$ cat src/rtl/znd_rcv.sv
// znd_rcv - echo-receive sequencer.
//
// A fire strobe opens a receive window on the fired channel. The block waits
// rcv_delay blanking cycles, then captures rcv_len groups of (dec+1) rectified
// ADC samples. It reduces each group to its peak and streams the peaks out on a
// valid/ready port. It also records the index of the first peak >= thr
// (time of flight). msync_n aborts and re-arms the block.
//
// Ports:
//   clk20, res_n            clock, synchronous active-low reset
//   msync_n                 master sync (active-low), aborts to IDLE
//   fire_n, fire_ch         one-cycle fire strobe and its channel
//   adc_data                rectified sample, one per clk20
//   rcv_delay, rcv_len, dec, thr   window configuration (change only in IDLE)
//   out_valid/out_ready, out_data, out_ch, out_idx, out_last   peak stream
//   tof, tof_vld            time-of-flight result
//   busy, ovf, miss         status: active, dropped word, fire while busy
module znd_rcv #(
    parameter int ADC_W = 10,
    parameter int DLY_W = 16,
    parameter int LEN_W = 10
) (
    input  logic             clk20,
    input  logic             res_n,
    input  logic             msync_n,
    input  logic             fire_n,
    input  logic [1:0]       fire_ch,
    input  logic [ADC_W-1:0] adc_data,
    input  logic [DLY_W-1:0] rcv_delay,
    input  logic [LEN_W-1:0] rcv_len,
    input  logic [3:0]       dec,
    input  logic [ADC_W-1:0] thr,
    output logic             out_valid,
    input  logic             out_ready,
    output logic [ADC_W-1:0] out_data,
    output logic [1:0]       out_ch,
    output logic [LEN_W-1:0] out_idx,
    output logic             out_last,
    output logic [LEN_W-1:0] tof,
    output logic             tof_vld,
    output logic             busy,
    output logic             ovf,
    output logic             miss
);

    typedef enum logic [1:0] {IDLE, BLANK, ACQ} state_t;

    state_t           state, state_nx;
    logic [DLY_W-1:0] dly_cnt;
    logic [3:0]       smp_cnt;
    logic [LEN_W-1:0] idx;
    logic [ADC_W-1:0] peak;
    logic [1:0]       cur_ch;

    logic             accept;
    logic             grp_close;
    logic             win_end;
    logic             can_load;
    logic [ADC_W-1:0] pk_nx;

    assign busy      = (state != IDLE);
    assign accept    = (state == IDLE) && !fire_n && (rcv_len != '0);
    assign grp_close = (state == ACQ) && (smp_cnt == dec);
    assign win_end   = grp_close && (idx == rcv_len - 1'b1);
    // Output register is free if empty or being drained on this same edge.
    assign can_load  = !out_valid || out_ready;
    // First sample of a group loads the peak; later ones take the max.
    assign pk_nx     = ((smp_cnt == '0) || (adc_data > peak)) ? adc_data : peak;

    always_ff @(posedge clk20) begin
        if (!res_n) state <= IDLE;
        else        state <= state_nx;
    end

    always_comb begin
        state_nx = state;
        case (state)
            IDLE:    if (accept) state_nx = (rcv_delay != '0) ? BLANK : ACQ;
            BLANK:   if (dly_cnt == rcv_delay - 1'b1) state_nx = ACQ;
            ACQ:     if (win_end) state_nx = IDLE;
            default: state_nx = IDLE;
        endcase
        if (!msync_n) state_nx = IDLE;
    end

    always_ff @(posedge clk20) begin
        if (!res_n) begin
            dly_cnt   <= '0;
            smp_cnt   <= '0;
            idx       <= '0;
            peak      <= '0;
            cur_ch    <= '0;
            out_valid <= 1'b0;
            out_data  <= '0;
            out_ch    <= '0;
            out_idx   <= '0;
            out_last  <= 1'b0;
            tof       <= '0;
            tof_vld   <= 1'b0;
            ovf       <= 1'b0;
            miss      <= 1'b0;
        end else if (!msync_n) begin
            dly_cnt   <= '0;
            smp_cnt   <= '0;
            idx       <= '0;
            out_valid <= 1'b0;
            tof_vld   <= 1'b0;
            ovf       <= 1'b0;
            miss      <= 1'b0;
        end else begin
            if (out_valid && out_ready) out_valid <= 1'b0;
            // Includes the edge where ACQ ends: still busy on that edge.
            if (!fire_n && busy) miss <= 1'b1;
            case (state)
                IDLE: if (accept) begin
                    cur_ch  <= fire_ch;
                    tof_vld <= 1'b0;
                    dly_cnt <= '0;
                    smp_cnt <= '0;
                    idx     <= '0;
                end
                BLANK: dly_cnt <= dly_cnt + 1'b1;
                ACQ: begin
                    peak <= pk_nx;
                    if (grp_close) begin
                        smp_cnt <= '0;
                        idx     <= idx + 1'b1;
                        if (can_load) begin
                            out_valid <= 1'b1;
                            out_data  <= pk_nx;
                            out_ch    <= cur_ch;
                            out_idx   <= idx;
                            out_last  <= win_end;
                        end else begin
                            ovf <= 1'b1;
                        end
                        // tof_vld is cleared at fire, so it marks "already found".
                        if (!tof_vld && (pk_nx >= thr)) begin
                            tof     <= idx;
                            tof_vld <= 1'b1;
                        end
                    end else begin
                        smp_cnt <= smp_cnt + 1'b1;
                    end
                end
                default: ;
            endcase
        end
    end

endmodule
$ cat config.mk
export PLATFORM = asap7
export DESIGN_NAME = znd_rcv
export DESIGN_NICKNAME = d
export VERILOG_FILES = /design/src/rtl/znd_rcv.sv
export SDC_FILE = /design/constraint.sdc
export NUM_CORES = 1
export LEC_CHECK = 0
export BUFFER_PORTS_ARGS = -buffer_cell BUFx2_ASAP7_75t_R
export CAP_MARGIN = 10
export CORE_MARGIN = 2
export CORE_UTILIZATION = 53
export CORNER = BC
export DETAILED_ROUTE_END_ITERATION = 12
export GPL_TIMING_DRIVEN = 0
export HOLD_SLACK_MARGIN = 3.0
export PLACE_DENSITY = 0.79
export SETUP_SLACK_MARGIN = 15.0
export SKIP_LAST_GASP = 1
export SLEW_MARGIN = 10
export SYNTH_ARGS = -nofsm -noshare
export SYNTH_HDL_FRONTEND = slang
export SYNTH_SLANG_ARGS = --single-unit
$ cat constraint.sdc
# times in ps, capacitances in fF
create_clock -name clk20 -period 290 [get_ports clk20]
set_input_delay 43.5 -clock clk20 [delete_from_list [all_inputs] [get_ports clk20]]
set_output_delay 43.5 -clock clk20 [all_outputs]
set_load 1 [all_outputs]
==> metrics, run 1 <==
status complete, but fails checks; violated checks setup timing; post-DP HPWL around 1400 µm; LEAKAGE roughly 70 nW; Clk pin slew, worst setup/hold paths between 15 and 20 ps; drt drc 0; Die Span Y ~16 µm; Crit Path Category flip-flop to flip-flop; Clock Skews between 3 and 4 ps; CP max FO 10; Antenna Nets Post-Route 0; commonest non-fill, non-tap cell in the layout BUFx2; syn avg cell area 0.1229 µm²; Crit path required time around 340 ps; setup violators final 11; Max-cap violations 0; critical path, cell by cell XNOR2x1, OR4x1, OR4x1, OA31x2, BUFx6f, OR2x6, AO33x2, OR3x1, OAI21x1, AOI211x1, BUFx6f, OA221x2; synth unique cells 44; PortBufs between 90 and 100; slew at the pin with the worst max-slew slack roughly 83 ps; initial drt markers around 150; post-synthesis net count around 720; Worst Setup End Kind flip-flop; antenna cells 0; clock sinks around 80; die area 267.7 µm²; Initial Util 0.5439; Wirelength per Cell 2.084 µm; largest net degree at the start of global routing 15; Die Width 16.36 µm; Rel. slew slack 0.7404; fin crit share 1.120; Placer Congestion ~0.57; TritonCTS clock tree done; WL final 1871 µm; vias in the first global route 6100; design area between 90 and 100 µm²; most frequent cells in the layout BUFx2, INVx1, DFFHQNx1, NAND2x1, BUFx3; Min Clock Period, post-route 324.9 ps; Worst EP arrival roughly 370 ps; RSZ-0062 raised after global routing yes; global-route wire length before repair 2905 µm; synthesis-stage register bit count between 80 and 90; later-pin clock latency in the skew report around 49 ps; Fmax just over 3 GHz; YS warnings 1; Cell Rows 45; H-tree depth 3; final setup TNS -369.1 ps; hold_buf cts 0; synthesized cell area 81.01 µm²; pwr/cell area ~9300 nW/µm²; Inserted Clock Buffers 9; Critical path buffers and inverters 2; Final Instance Count excl. Fillers approximately 900; count of pins over their slew limit 0; CP delay by family, top compound AO/OA/AOI/OAI gates; clock buffer depth 2; DR pass1 iterations 4; register area share after synthesis 0.2916; slowest stage cell, crit path DFFHQNx2; core box area between 100 and 150 µm²; Clk Tree Root Cell BUFx4; GR Util All Layers 0.08283; placed insts 840; share of cells above drive strength 1 0.4653; Max stage delay on crit path roughly 53 ps; worst setup margin -34.87 ps; Vias/cell ~7; P&R area growth vs syn 19.49%; Worst setup SP type flip-flop; final net count 860; Vias approximately 6400; overall power about 0.90 mW; Setup WS pre-CTS -54.92 ps; worst vdd ir 3.444 mV; Fill cells slightly below 800; Hold Vio Cnt, Final 0; placed instance area between 90 and 100 µm²; grt ovf 0; Hold Path Class input port to flip-flop; Cells after Synth roughly 660; I/O pins 95
power by group:
part	switching [mW]	internal, mW
clock network	0.160	0.161
logic	0.0777	0.0773
registers	0.00188	0.422
tightest hold or removal path, delay by kind of cell:
family                 cells  cell delay [ps]
AOI/OAI and AO/OA          2               19
buffers and inverters      1               11
through the flow:
stage | util | hold slack, ps
2_1_floorplan | - | 35.34
3_3_place_gp | 0.6073 | 36.30
3_5_place_dp | 0.6073 | 37.10
4_1_cts | 0.6448 | 11.76
5_1_grt | 0.6499 | 10.77
6_report | 0.6499 | 12.58
Yosys cell counts:
master | count | area share
MAJx2 | 2 | 0.0032
XNOR2x1 | 5 | 0.011
OR4x1 | 16 | 0.020
AO31x2 | 2 | 0.0058
AOI21x1 | 10 | 0.014
OA22x2 | 2 | 0.0036
OA211x2 | 39 | 0.056
AND4x1 | 13 | 0.016
BUFx2 | 31 | 0.028
OA33x2 | 2 | 0.0036
OA21x2 | 18 | 0.023
NOR3x1 | 3 | 0.0059
DFFHQNx1 | 81 | 0.29
XNOR2x2 | 12 | 0.024
OR2x2 | 19 | 0.021
AO22x1 | 4 | 0.0065
OA221x2 | 10 | 0.029
BUFx4f | 1 | 0.0014
XOR2x2 | 29 | 0.057
OA31x2 | 3 | 0.0081
NOR2x1 | 23 | 0.025
AO32x1 | 2 | 0.0029
AND5x1 | 3 | 0.0043
OAI21x1 | 17 | 0.024
AO221x1 | 1 | 0.0018
AOI211x1 | 5 | 0.011
AOI221x1 | 2 | 0.0050
NAND3x1 | 1 | 0.0020
AO33x2 | 1 | 0.0018
OR2x6 | 1 | 0.0022
NAND2x1 | 52 | 0.056
INVx1 | 90 | 0.049
AND3x1 | 40 | 0.043
AOI22x1 | 2 | 0.0036
BUFx6f | 5 | 0.0090
OAI22x1 | 3 | 0.0054
XOR2x1 | 3 | 0.0065
BUFx3 | 2 | 0.0022
NOR2x2 | 1 | 0.0018
AND2x2 | 25 | 0.027
OR3x1 | 33 | 0.036
OR5x1 | 3 | 0.0043
AO21x1 | 41 | 0.044
AND5x2 | 1 | 0.0036
cells by family (layout without fill, tap and decap cells):
family / Yosys count / count (layout) / synth area share
AO/OA/AOI/OAI: 164 / 164 / 0.2496
XOR/XNOR: 49 / 49 / 0.09845
adder cells (fa/ha/maj): 2 / 2 / 0.003240
buffers and inverters: 129 / 278 / 0.08909
flip-flops: 81 / 81 / 0.2916
AND/OR/NAND/NOR: 234 / 234 / 0.2680
flip-flops by register name (all words and copies together), names as in the netlist, 2 cells and up:
signal    cells
out_data     10
tof          10
cur_ch        2
smp_cnt       4
peak         10
state         2
idx          10
out_ch        2
dly_cnt      16
out_idx      10
layer usage:
layer,wire length [µm],global-route usage,share of wire,up-vias
M7,0,0,0,-
M6,0,0,0,0
M5,102,0.03104,0.055,0
M4,163,0.02696,0.087,79
M3,937,0.1743,0.50,335
M2,668,0.1689,0.36,3430
M1,-,-,-,2547
cell type report:
class	instances	area, µm²	share of cell area
Timing Repair Buffer	133	10.45	0.1080
Clock buffer	12	1.706	0.01762
Inverter	90	3.951	0.04082
Tap cell	90	2.624	0.02711
Buffer	39	3.426	0.03540
Multi-Input combinational cell	449	50.49	0.5216
Clock inverter	4	0.3645	0.003766
Sequential cell	81	23.78	0.2457
final timing paths:
check,start,endpoint,slack (ps),cells past startpoint
setup / recovery,peak[7],tof[4],-35,12
hold / removal,fire_n,miss,13,3
setup reg to reg,peak[7],tof[4],-35,12
hold reg to reg,miss,miss,37,1
what timing repair did:
| action | 4_1_cts | 5_1_grt |
|---|---|---|
| setup endpoints to repair | 19 | 27 |
| gates cloned | 2 | 0 |
| endpoints found under the hold margin | 0 | 0 |
| pin swaps | 17 | 3 |
| setup buffers | 33 | 7 |
| resized for setup | 19 | 5 |
Power figures use the tool's default switching activity.
==> inputs of run 2 (changes only) <==
--- a/config.mk
+++ b/config.mk
@@ -8,12 +8,13 @@
 export BUFFER_PORTS_ARGS = -buffer_cell BUFx2_ASAP7_75t_R
 export CAP_MARGIN = 10
 export CORE_MARGIN = 2
-export CORE_UTILIZATION = 53
+export CORE_UTILIZATION = 54
 export CORNER = BC
+export CTS_BUF_LIST = BUFx4_ASAP7_75t_R BUFx8_ASAP7_75t_R
 export DETAILED_ROUTE_END_ITERATION = 12
 export GPL_TIMING_DRIVEN = 0
 export HOLD_SLACK_MARGIN = 3.0
-export PLACE_DENSITY = 0.79
+export PLACE_DENSITY = 0.81
 export SETUP_SLACK_MARGIN = 15.0
 export SKIP_LAST_GASP = 1
 export SLEW_MARGIN = 10
==> metrics, run 2 (same netlist as run 1, synthesis figures left out) <==
status complete, but fails checks; violated checks setup timing; Critical path buffers and inverters 3 (+1); Vias/cell 7.343 (+3.2%); slew at the pin with the worst max-slew slack 90.43 ps (+7.343 ps); most frequent cells in the layout BUFx2, INVx1, DFFHQNx1, NAND2x1, AND3x1; Vias 6447 (+0.88%); wl on M2 662 µm (-0.90%); Setup WS pre-CTS -55.50 ps (-0.5724 ps); Hold Path Class input port to flip-flop; Rel. slew slack 0.7174 (-0.02295); PortBufs 91 (unchanged); slowest stage cell, crit path DFFHQNx1; Worst EP arrival 376 ps (+3 ps); WL final 1810 µm (-3.3%); global-route wire length before repair 2855 µm (-1.7%); vias in the first global route 5961 (-2.3%); share of cells above drive strength 1 0.4481 (-0.01725); Crit Path Category flip-flop to flip-flop; Most flops, register dly_cnt; Cell Rows 44 (-2.2%); Clk Tree Root Cell BUFx4; later-pin clock latency in the skew report 48 ps (about the same); drt drc 0 (unchanged); Clk pwr share 0.309 (-0.048); Max stage delay on crit path 39 ps (-14 ps); initial drt markers 142 (-2.1%); Fmax 3.045 GHz (-1.1%); CP delay by family, top compound AO/OA/AOI/OAI gates; Seq pwr share 0.511 (+0.040); max reg flops 16 (unchanged); Wirelength per Cell 2.062 µm (-1.1%); Final Core Density 0.6534 (+0.003507); sw power 0.2290 mW (-4.5%); worst vdd ir 3.414 mV (-0.85%); die area 264.0 µm² (-1.4%); post-DP HPWL 1415 µm (-0.97%); Crit path required time 338 ps (about the same); M4 wire len 169 µm (+3.7%); P&R area growth vs syn 16.43%; final net count 842 (-2.1%); fin crit share 1.132 (+0.01217); Worst Setup End Kind flip-flop; clock buffer depth 2 (unchanged); Worst setup SP type flip-flop; count of pins over their slew limit 0 (unchanged); H-tree depth 3 (unchanged); critical path, cell by cell BUFx6f, XNOR2x1, OR4x1, OR4x1, OA31x2, BUFx6f, OR2x6, AO33x2, OR3x1, OAI21x1, AOI211x1, BUFx3, OA221x2; commonest non-fill, non-tap cell in the layout BUFx2; M3 Wirelength 876 µm (-6.5%); Inserted Clock Buffers 9 (unchanged); LEAKAGE 66.11 nW (-4.8%); antenna cells 0 (unchanged); setup violators final 12 (+1); I/O pins 95 (unchanged); grt ovf 0 (unchanged); cell-internal power 0.6017 mW (-8.8%); RSZ-0062 raised after global routing yes; Die Width 16.25 µm (-0.70%); Clock Skews 2.891 ps (-0.3964 ps); DR pass1 iterations 4 (unchanged); Fill cells 731 (-5.1%); area occupied by multi-input gates 50.37 µm² (-0.23%); clock sinks 81 (unchanged); combinational share of power 0.180 (+0.008); Min Clock Period, post-route 328.4 ps (+3.528 ps); Die Span Y 16.25 µm (-0.70%); pwr/cell area 8808 nW/µm² (-5.2%); fraction of power spent switching nets 0.2757 (+0.009002); Hold Vio Cnt, Final 0 (unchanged); Hold Slack 12.09 ps (-0.4830 ps); GR Util All Layers 0.08194 (-0.0008826); Clk pin slew, worst setup/hold paths 19 ps (about the same); Initial Util 0.5612 (+0.01731); Max-cap violations 0 (unchanged); core box area 144.3 µm² (-3.1%); Placer Congestion 0.5793 (+2.0%); largest net degree at the start of global routing 14 (-1); Reg area 23.75 µm² (-0.12%); Antenna Nets Post-Route 0 (unchanged); CP max FO 7 (-3); TritonCTS clock tree done; worst setup margin -38.40 ps (-3.528 ps)
run 2: power groups by stage:
stage               clock (mW)  sequential, mW  combinational, mW
floorplan                    0           0.441              0.106
global placement             0           0.441              0.142
detailed placement           0           0.441              0.144
CTS                      0.258           0.424              0.148
global route             0.270           0.424              0.155
finish                   0.257           0.424              0.150
run 2: path summary, 6_finish.rpt:
check,cells past startpoint,startpoint,endpoint,slack (ps)
setup reg to reg,13,peak[9],tof[0],-38
hold / removal,3,fire_n,miss,12
setup / recovery,13,peak[9],tof[0],-38
hold reg to reg,1,miss,miss,37
run 2: final cells by class:
class                      instances  share of cell area
timing repair buffer             115             0.09337
buffer                            39             0.03525
multi-input combinational        449              0.5341
sequential                        81              0.2518
tap                               88             0.02721
clock buffer                      11             0.01268
inverter                          90             0.04174
clock inverter                     5            0.003865
run 2: metal layers:
layer	global-route usage	share of wire	vias to the layer above
M7	0	0	-
M4	0.03085	0.093	72
M1	-	-	2512
M5	0.03153	0.056	0
M6	0	0	0
M3	0.1661	0.48	401
M2	0.1691	0.37	3462
run 2: tightest hold or removal path, stage by stage:
cell and delay [ps]:
BUFx2 11, AO21x1 12, AOI21x1 6
run 2: per-stage QoR:
step	power (mW)	area (µm²)	cells	TNS, ps
finish	0.8307	94.32	878	-393.8
global route	0.8492	94.32	878	-467.5
CTS	0.8299	93.98	875	-375.9
detailed placement	0.5852	90.40	838	-795.6
global placement	0.5830	90.40	838	-752.6
floorplan	0.5465	81.20	659	-305.0
run 2: what timing repair did:
item | CTS | global route
setup endpoints to repair | 19 | 17
hold buffers | 0 | 0
gates cloned | 2 | 0
setup buffers | 19 | 3
resized for setup | 8 | 2
pin swaps | 13 | 3
==> inputs of run 3 (changes only) <==
--- a/config.mk
+++ b/config.mk
@@ -15,8 +15,6 @@
 export GPL_TIMING_DRIVEN = 0
 export HOLD_SLACK_MARGIN = 3.0
 export PLACE_DENSITY = 0.81
-export SETUP_SLACK_MARGIN = 15.0
-export SKIP_LAST_GASP = 1
 export SLEW_MARGIN = 10
 export SYNTH_ARGS = -nofsm -noshare
 export SYNTH_HDL_FRONTEND = slang
==> metrics, run 3 (same netlist as run 1, synthesis figures left out) <==
most used cell, CP OR4x1; Hold Slack 13.14 ps (+1.050 ps); final net count 852 (+1.2%); Crit Path Category flip-flop to flip-flop; wl on M2 664 µm (+0.30%); TritonCTS clock tree done; worst setup margin -36.84 ps (+1.563 ps); gr busiest metal M3; Reg area 23.77 µm² (about the same); area occupied by multi-input gates 50.32 µm² (-0.12%); critical path, cell by cell XNOR2x1, OR4x1, OR4x1, OA31x2, BUFx6f, OR2x6, AO33x2, OR3x1, OAI21x1, AOI211x1, BUFx3, OA221x2; CP max FO 5 (-2); WL final 1886 µm (+4.2%); Clk Tree Root Cell BUFx4; DR pass1 iterations 4 (unchanged); Max-cap violations 0 (unchanged); global-route wire length before repair 2922 µm (+2.3%); antenna cells 0 (unchanged); Clk pwr share 0.305 (-0.004); M4 Use GR 0.03145 (+0.0005962); fin crit share 1.127 (-0.005391); Hold Path Class input port to flip-flop; max reg flops 16 (unchanged); LEAKAGE 67.55 nW (+2.2%); I/O pins 95 (unchanged); Vias 6480 (+0.51%); slew at the pin with the worst max-slew slack 89.82 ps (-0.6063 ps); Most flops, register dly_cnt; Wirelength per Cell 2.124 µm (+3.0%); Cell Rows 44 (unchanged); Max stage delay on crit path 53 ps (+14 ps); register-to-register setup slack -37 ps (+2 ps); hold_buf cts 0 (unchanged); Min Clock Period, post-route 326.8 ps (-1.563 ps); Final Instance Count excl. Fillers 888 (+1.1%); placed insts 838 (unchanged); Inserted Clock Buffers 9 (unchanged); CP delay by family, top compound AO/OA/AOI/OAI gates; Crit path required time 338 ps (about the same); Placer Congestion 0.5800 (+0.12%); Hold EP miss; Critical path buffers and inverters 2 (-1); RSZ-0062 raised after global routing yes; sw power 0.2325 mW (+1.5%); share of cells above drive strength 1 0.4563 (+0.008149); combinational share of power 0.184 (+0.004); post-DP HPWL 1451 µm (+2.5%); PortBufs 91 (unchanged); cell-internal power 0.5965 mW (-0.87%); core box area 144.3 µm² (unchanged); M2 usage 0.1725 (+0.003404); P&R area growth vs syn 17.42%; GR Util All Layers 0.08468 (+0.002741); grt ovf 0 (unchanged); Fmax 3.060 GHz (+0.48%); hold_sp fire_n; Hold Vio Cnt, Final 0 (unchanged); slowest stage cell, crit path DFFHQNx2; Fill cells 760 (+4.0%); drt drc 0 (unchanged); Rel. slew slack 0.7193 (+0.001894); pwr/cell area 8716 nW/µm² (-1.0%); Worst setup SP type flip-flop; count of pins over their slew limit 0 (unchanged); Initial Util 0.5612 (unchanged); setup violators final 11 (-1); clock sinks 81 (unchanged); later-pin clock latency in the skew report 49 ps (about the same); clock buffer depth 2 (unchanged); largest net degree at the start of global routing 14 (unchanged); Die Span Y 16.25 µm (unchanged); vias in the first global route 6054 (+1.6%); fraction of power spent switching nets 0.2805 (+0.004788); Worst EP arrival 374 ps (-2 ps); Antenna Nets Post-Route 0 (unchanged); Vias/cell 7.297 (-0.62%); most frequent cells in the layout BUFx2, INVx1, DFFHQNx1, NAND2x1, AND3x1; GR Util M3 0.1763 (+0.01023); R2R depth 12 (-1); Worst Setup End Kind flip-flop; Seq pwr share 0.511 (about the same); H-tree depth 3 (unchanged); violated checks setup timing; RR Startpoint peak[7]; worst vdd ir 3.749 mV (+9.8%); Die Width 16.25 µm (unchanged); Final Core Density 0.6590 (+0.005556); Clock Skews 3.045 ps (+0.1536 ps); M3 Wirelength 942 µm (+7.5%); die area 264.0 µm² (unchanged); initial drt markers 119 (-16%); Worst R2R End tof[2]; Hold Path Depth 3 (unchanged); M4 wire len 182 µm (+7.7%); Clk pin slew, worst setup/hold paths 20 ps (about the same); commonest non-fill, non-tap cell in the layout BUFx2; status complete, but fails checks; final setup TNS -373.8 ps (+19.98 ps)
## run 3: timing repair
action                                  CTS  global route
setup buffers                            22            10
gates cloned                              2             0
hold endpoints to repair                  0             0
endpoints found under the setup margin   13            14
resized for setup                        10             4
pin swaps                                 6             3
## run 3: routing by layer
metal,vias to the layer above,share of wire
M4,77,0.097
M1,2531,-
M6,2,0
M7,-,0
M5,2,0.051
M3,377,0.50
M2,3491,0.35
## run 3: worst reg2reg max path: cells and delay by family (launching register included)
family	cells	stage delay (ps)
AOI/OAI and AO/OA	5	114
xor gates and xnor gates	1	19
buffers and inverters	2	42
DFF	1	53
and+or+nand+nor	4	97
## run 3: metrics by stage
stage	worst slack (ps)	cell area [µm²]	total power, mW
2_1_floorplan	-23.91	81.15	0.5464
3_3_place_gp	-52.31	90.35	0.5830
3_5_place_dp	-56.14	90.35	0.5853
4_1_cts	-35.94	94.17	0.8268
5_1_grt	-42.96	95.12	0.8470
6_report	-36.84	95.12	0.8290
## run 3: layout make-up
cell class / count / area share
multi-input cells: 449 / 0.5290
flip-flops and latches: 81 / 0.2498
clock inverters: 5 / 0.003985
plain buffers: 39 / 0.03525
repair buffers: 125 / 0.1016
inverters: 90 / 0.04154
clock buffers: 11 / 0.01180
well taps: 88 / 0.02698
## run 3: how the worst max path moves through the flow
| stage | from | end | slack [ps] | cells after the start |
|---|---|---|---|---|
| 6_report | peak[7] | tof[2] | -37 | 12 |
| 5_1_grt | peak[7] | tof[0] | -43 | 12 |
| 4_1_cts | peak[7] | tof[2] | -36 | 12 |
| 3_5_place_dp | rcv_delay[0] | state[1] | -56 | 11 |
| 3_3_place_gp | rcv_delay[0] | state[1] | -52 | 11 |
| 2_1_floorplan | peak[4] | tof[0] | -24 | 12 |
## run 3: power by group through the flow
stage                     combinational [mW]  clock (mW)  sequential [mW]
after detailed placement               0.145           0            0.441
after floorplan                        0.106           0            0.441
after CTS                              0.149       0.253            0.424
after global placement                 0.142           0            0.441
after global routing                   0.158       0.266            0.423
final                                  0.152       0.253            0.424
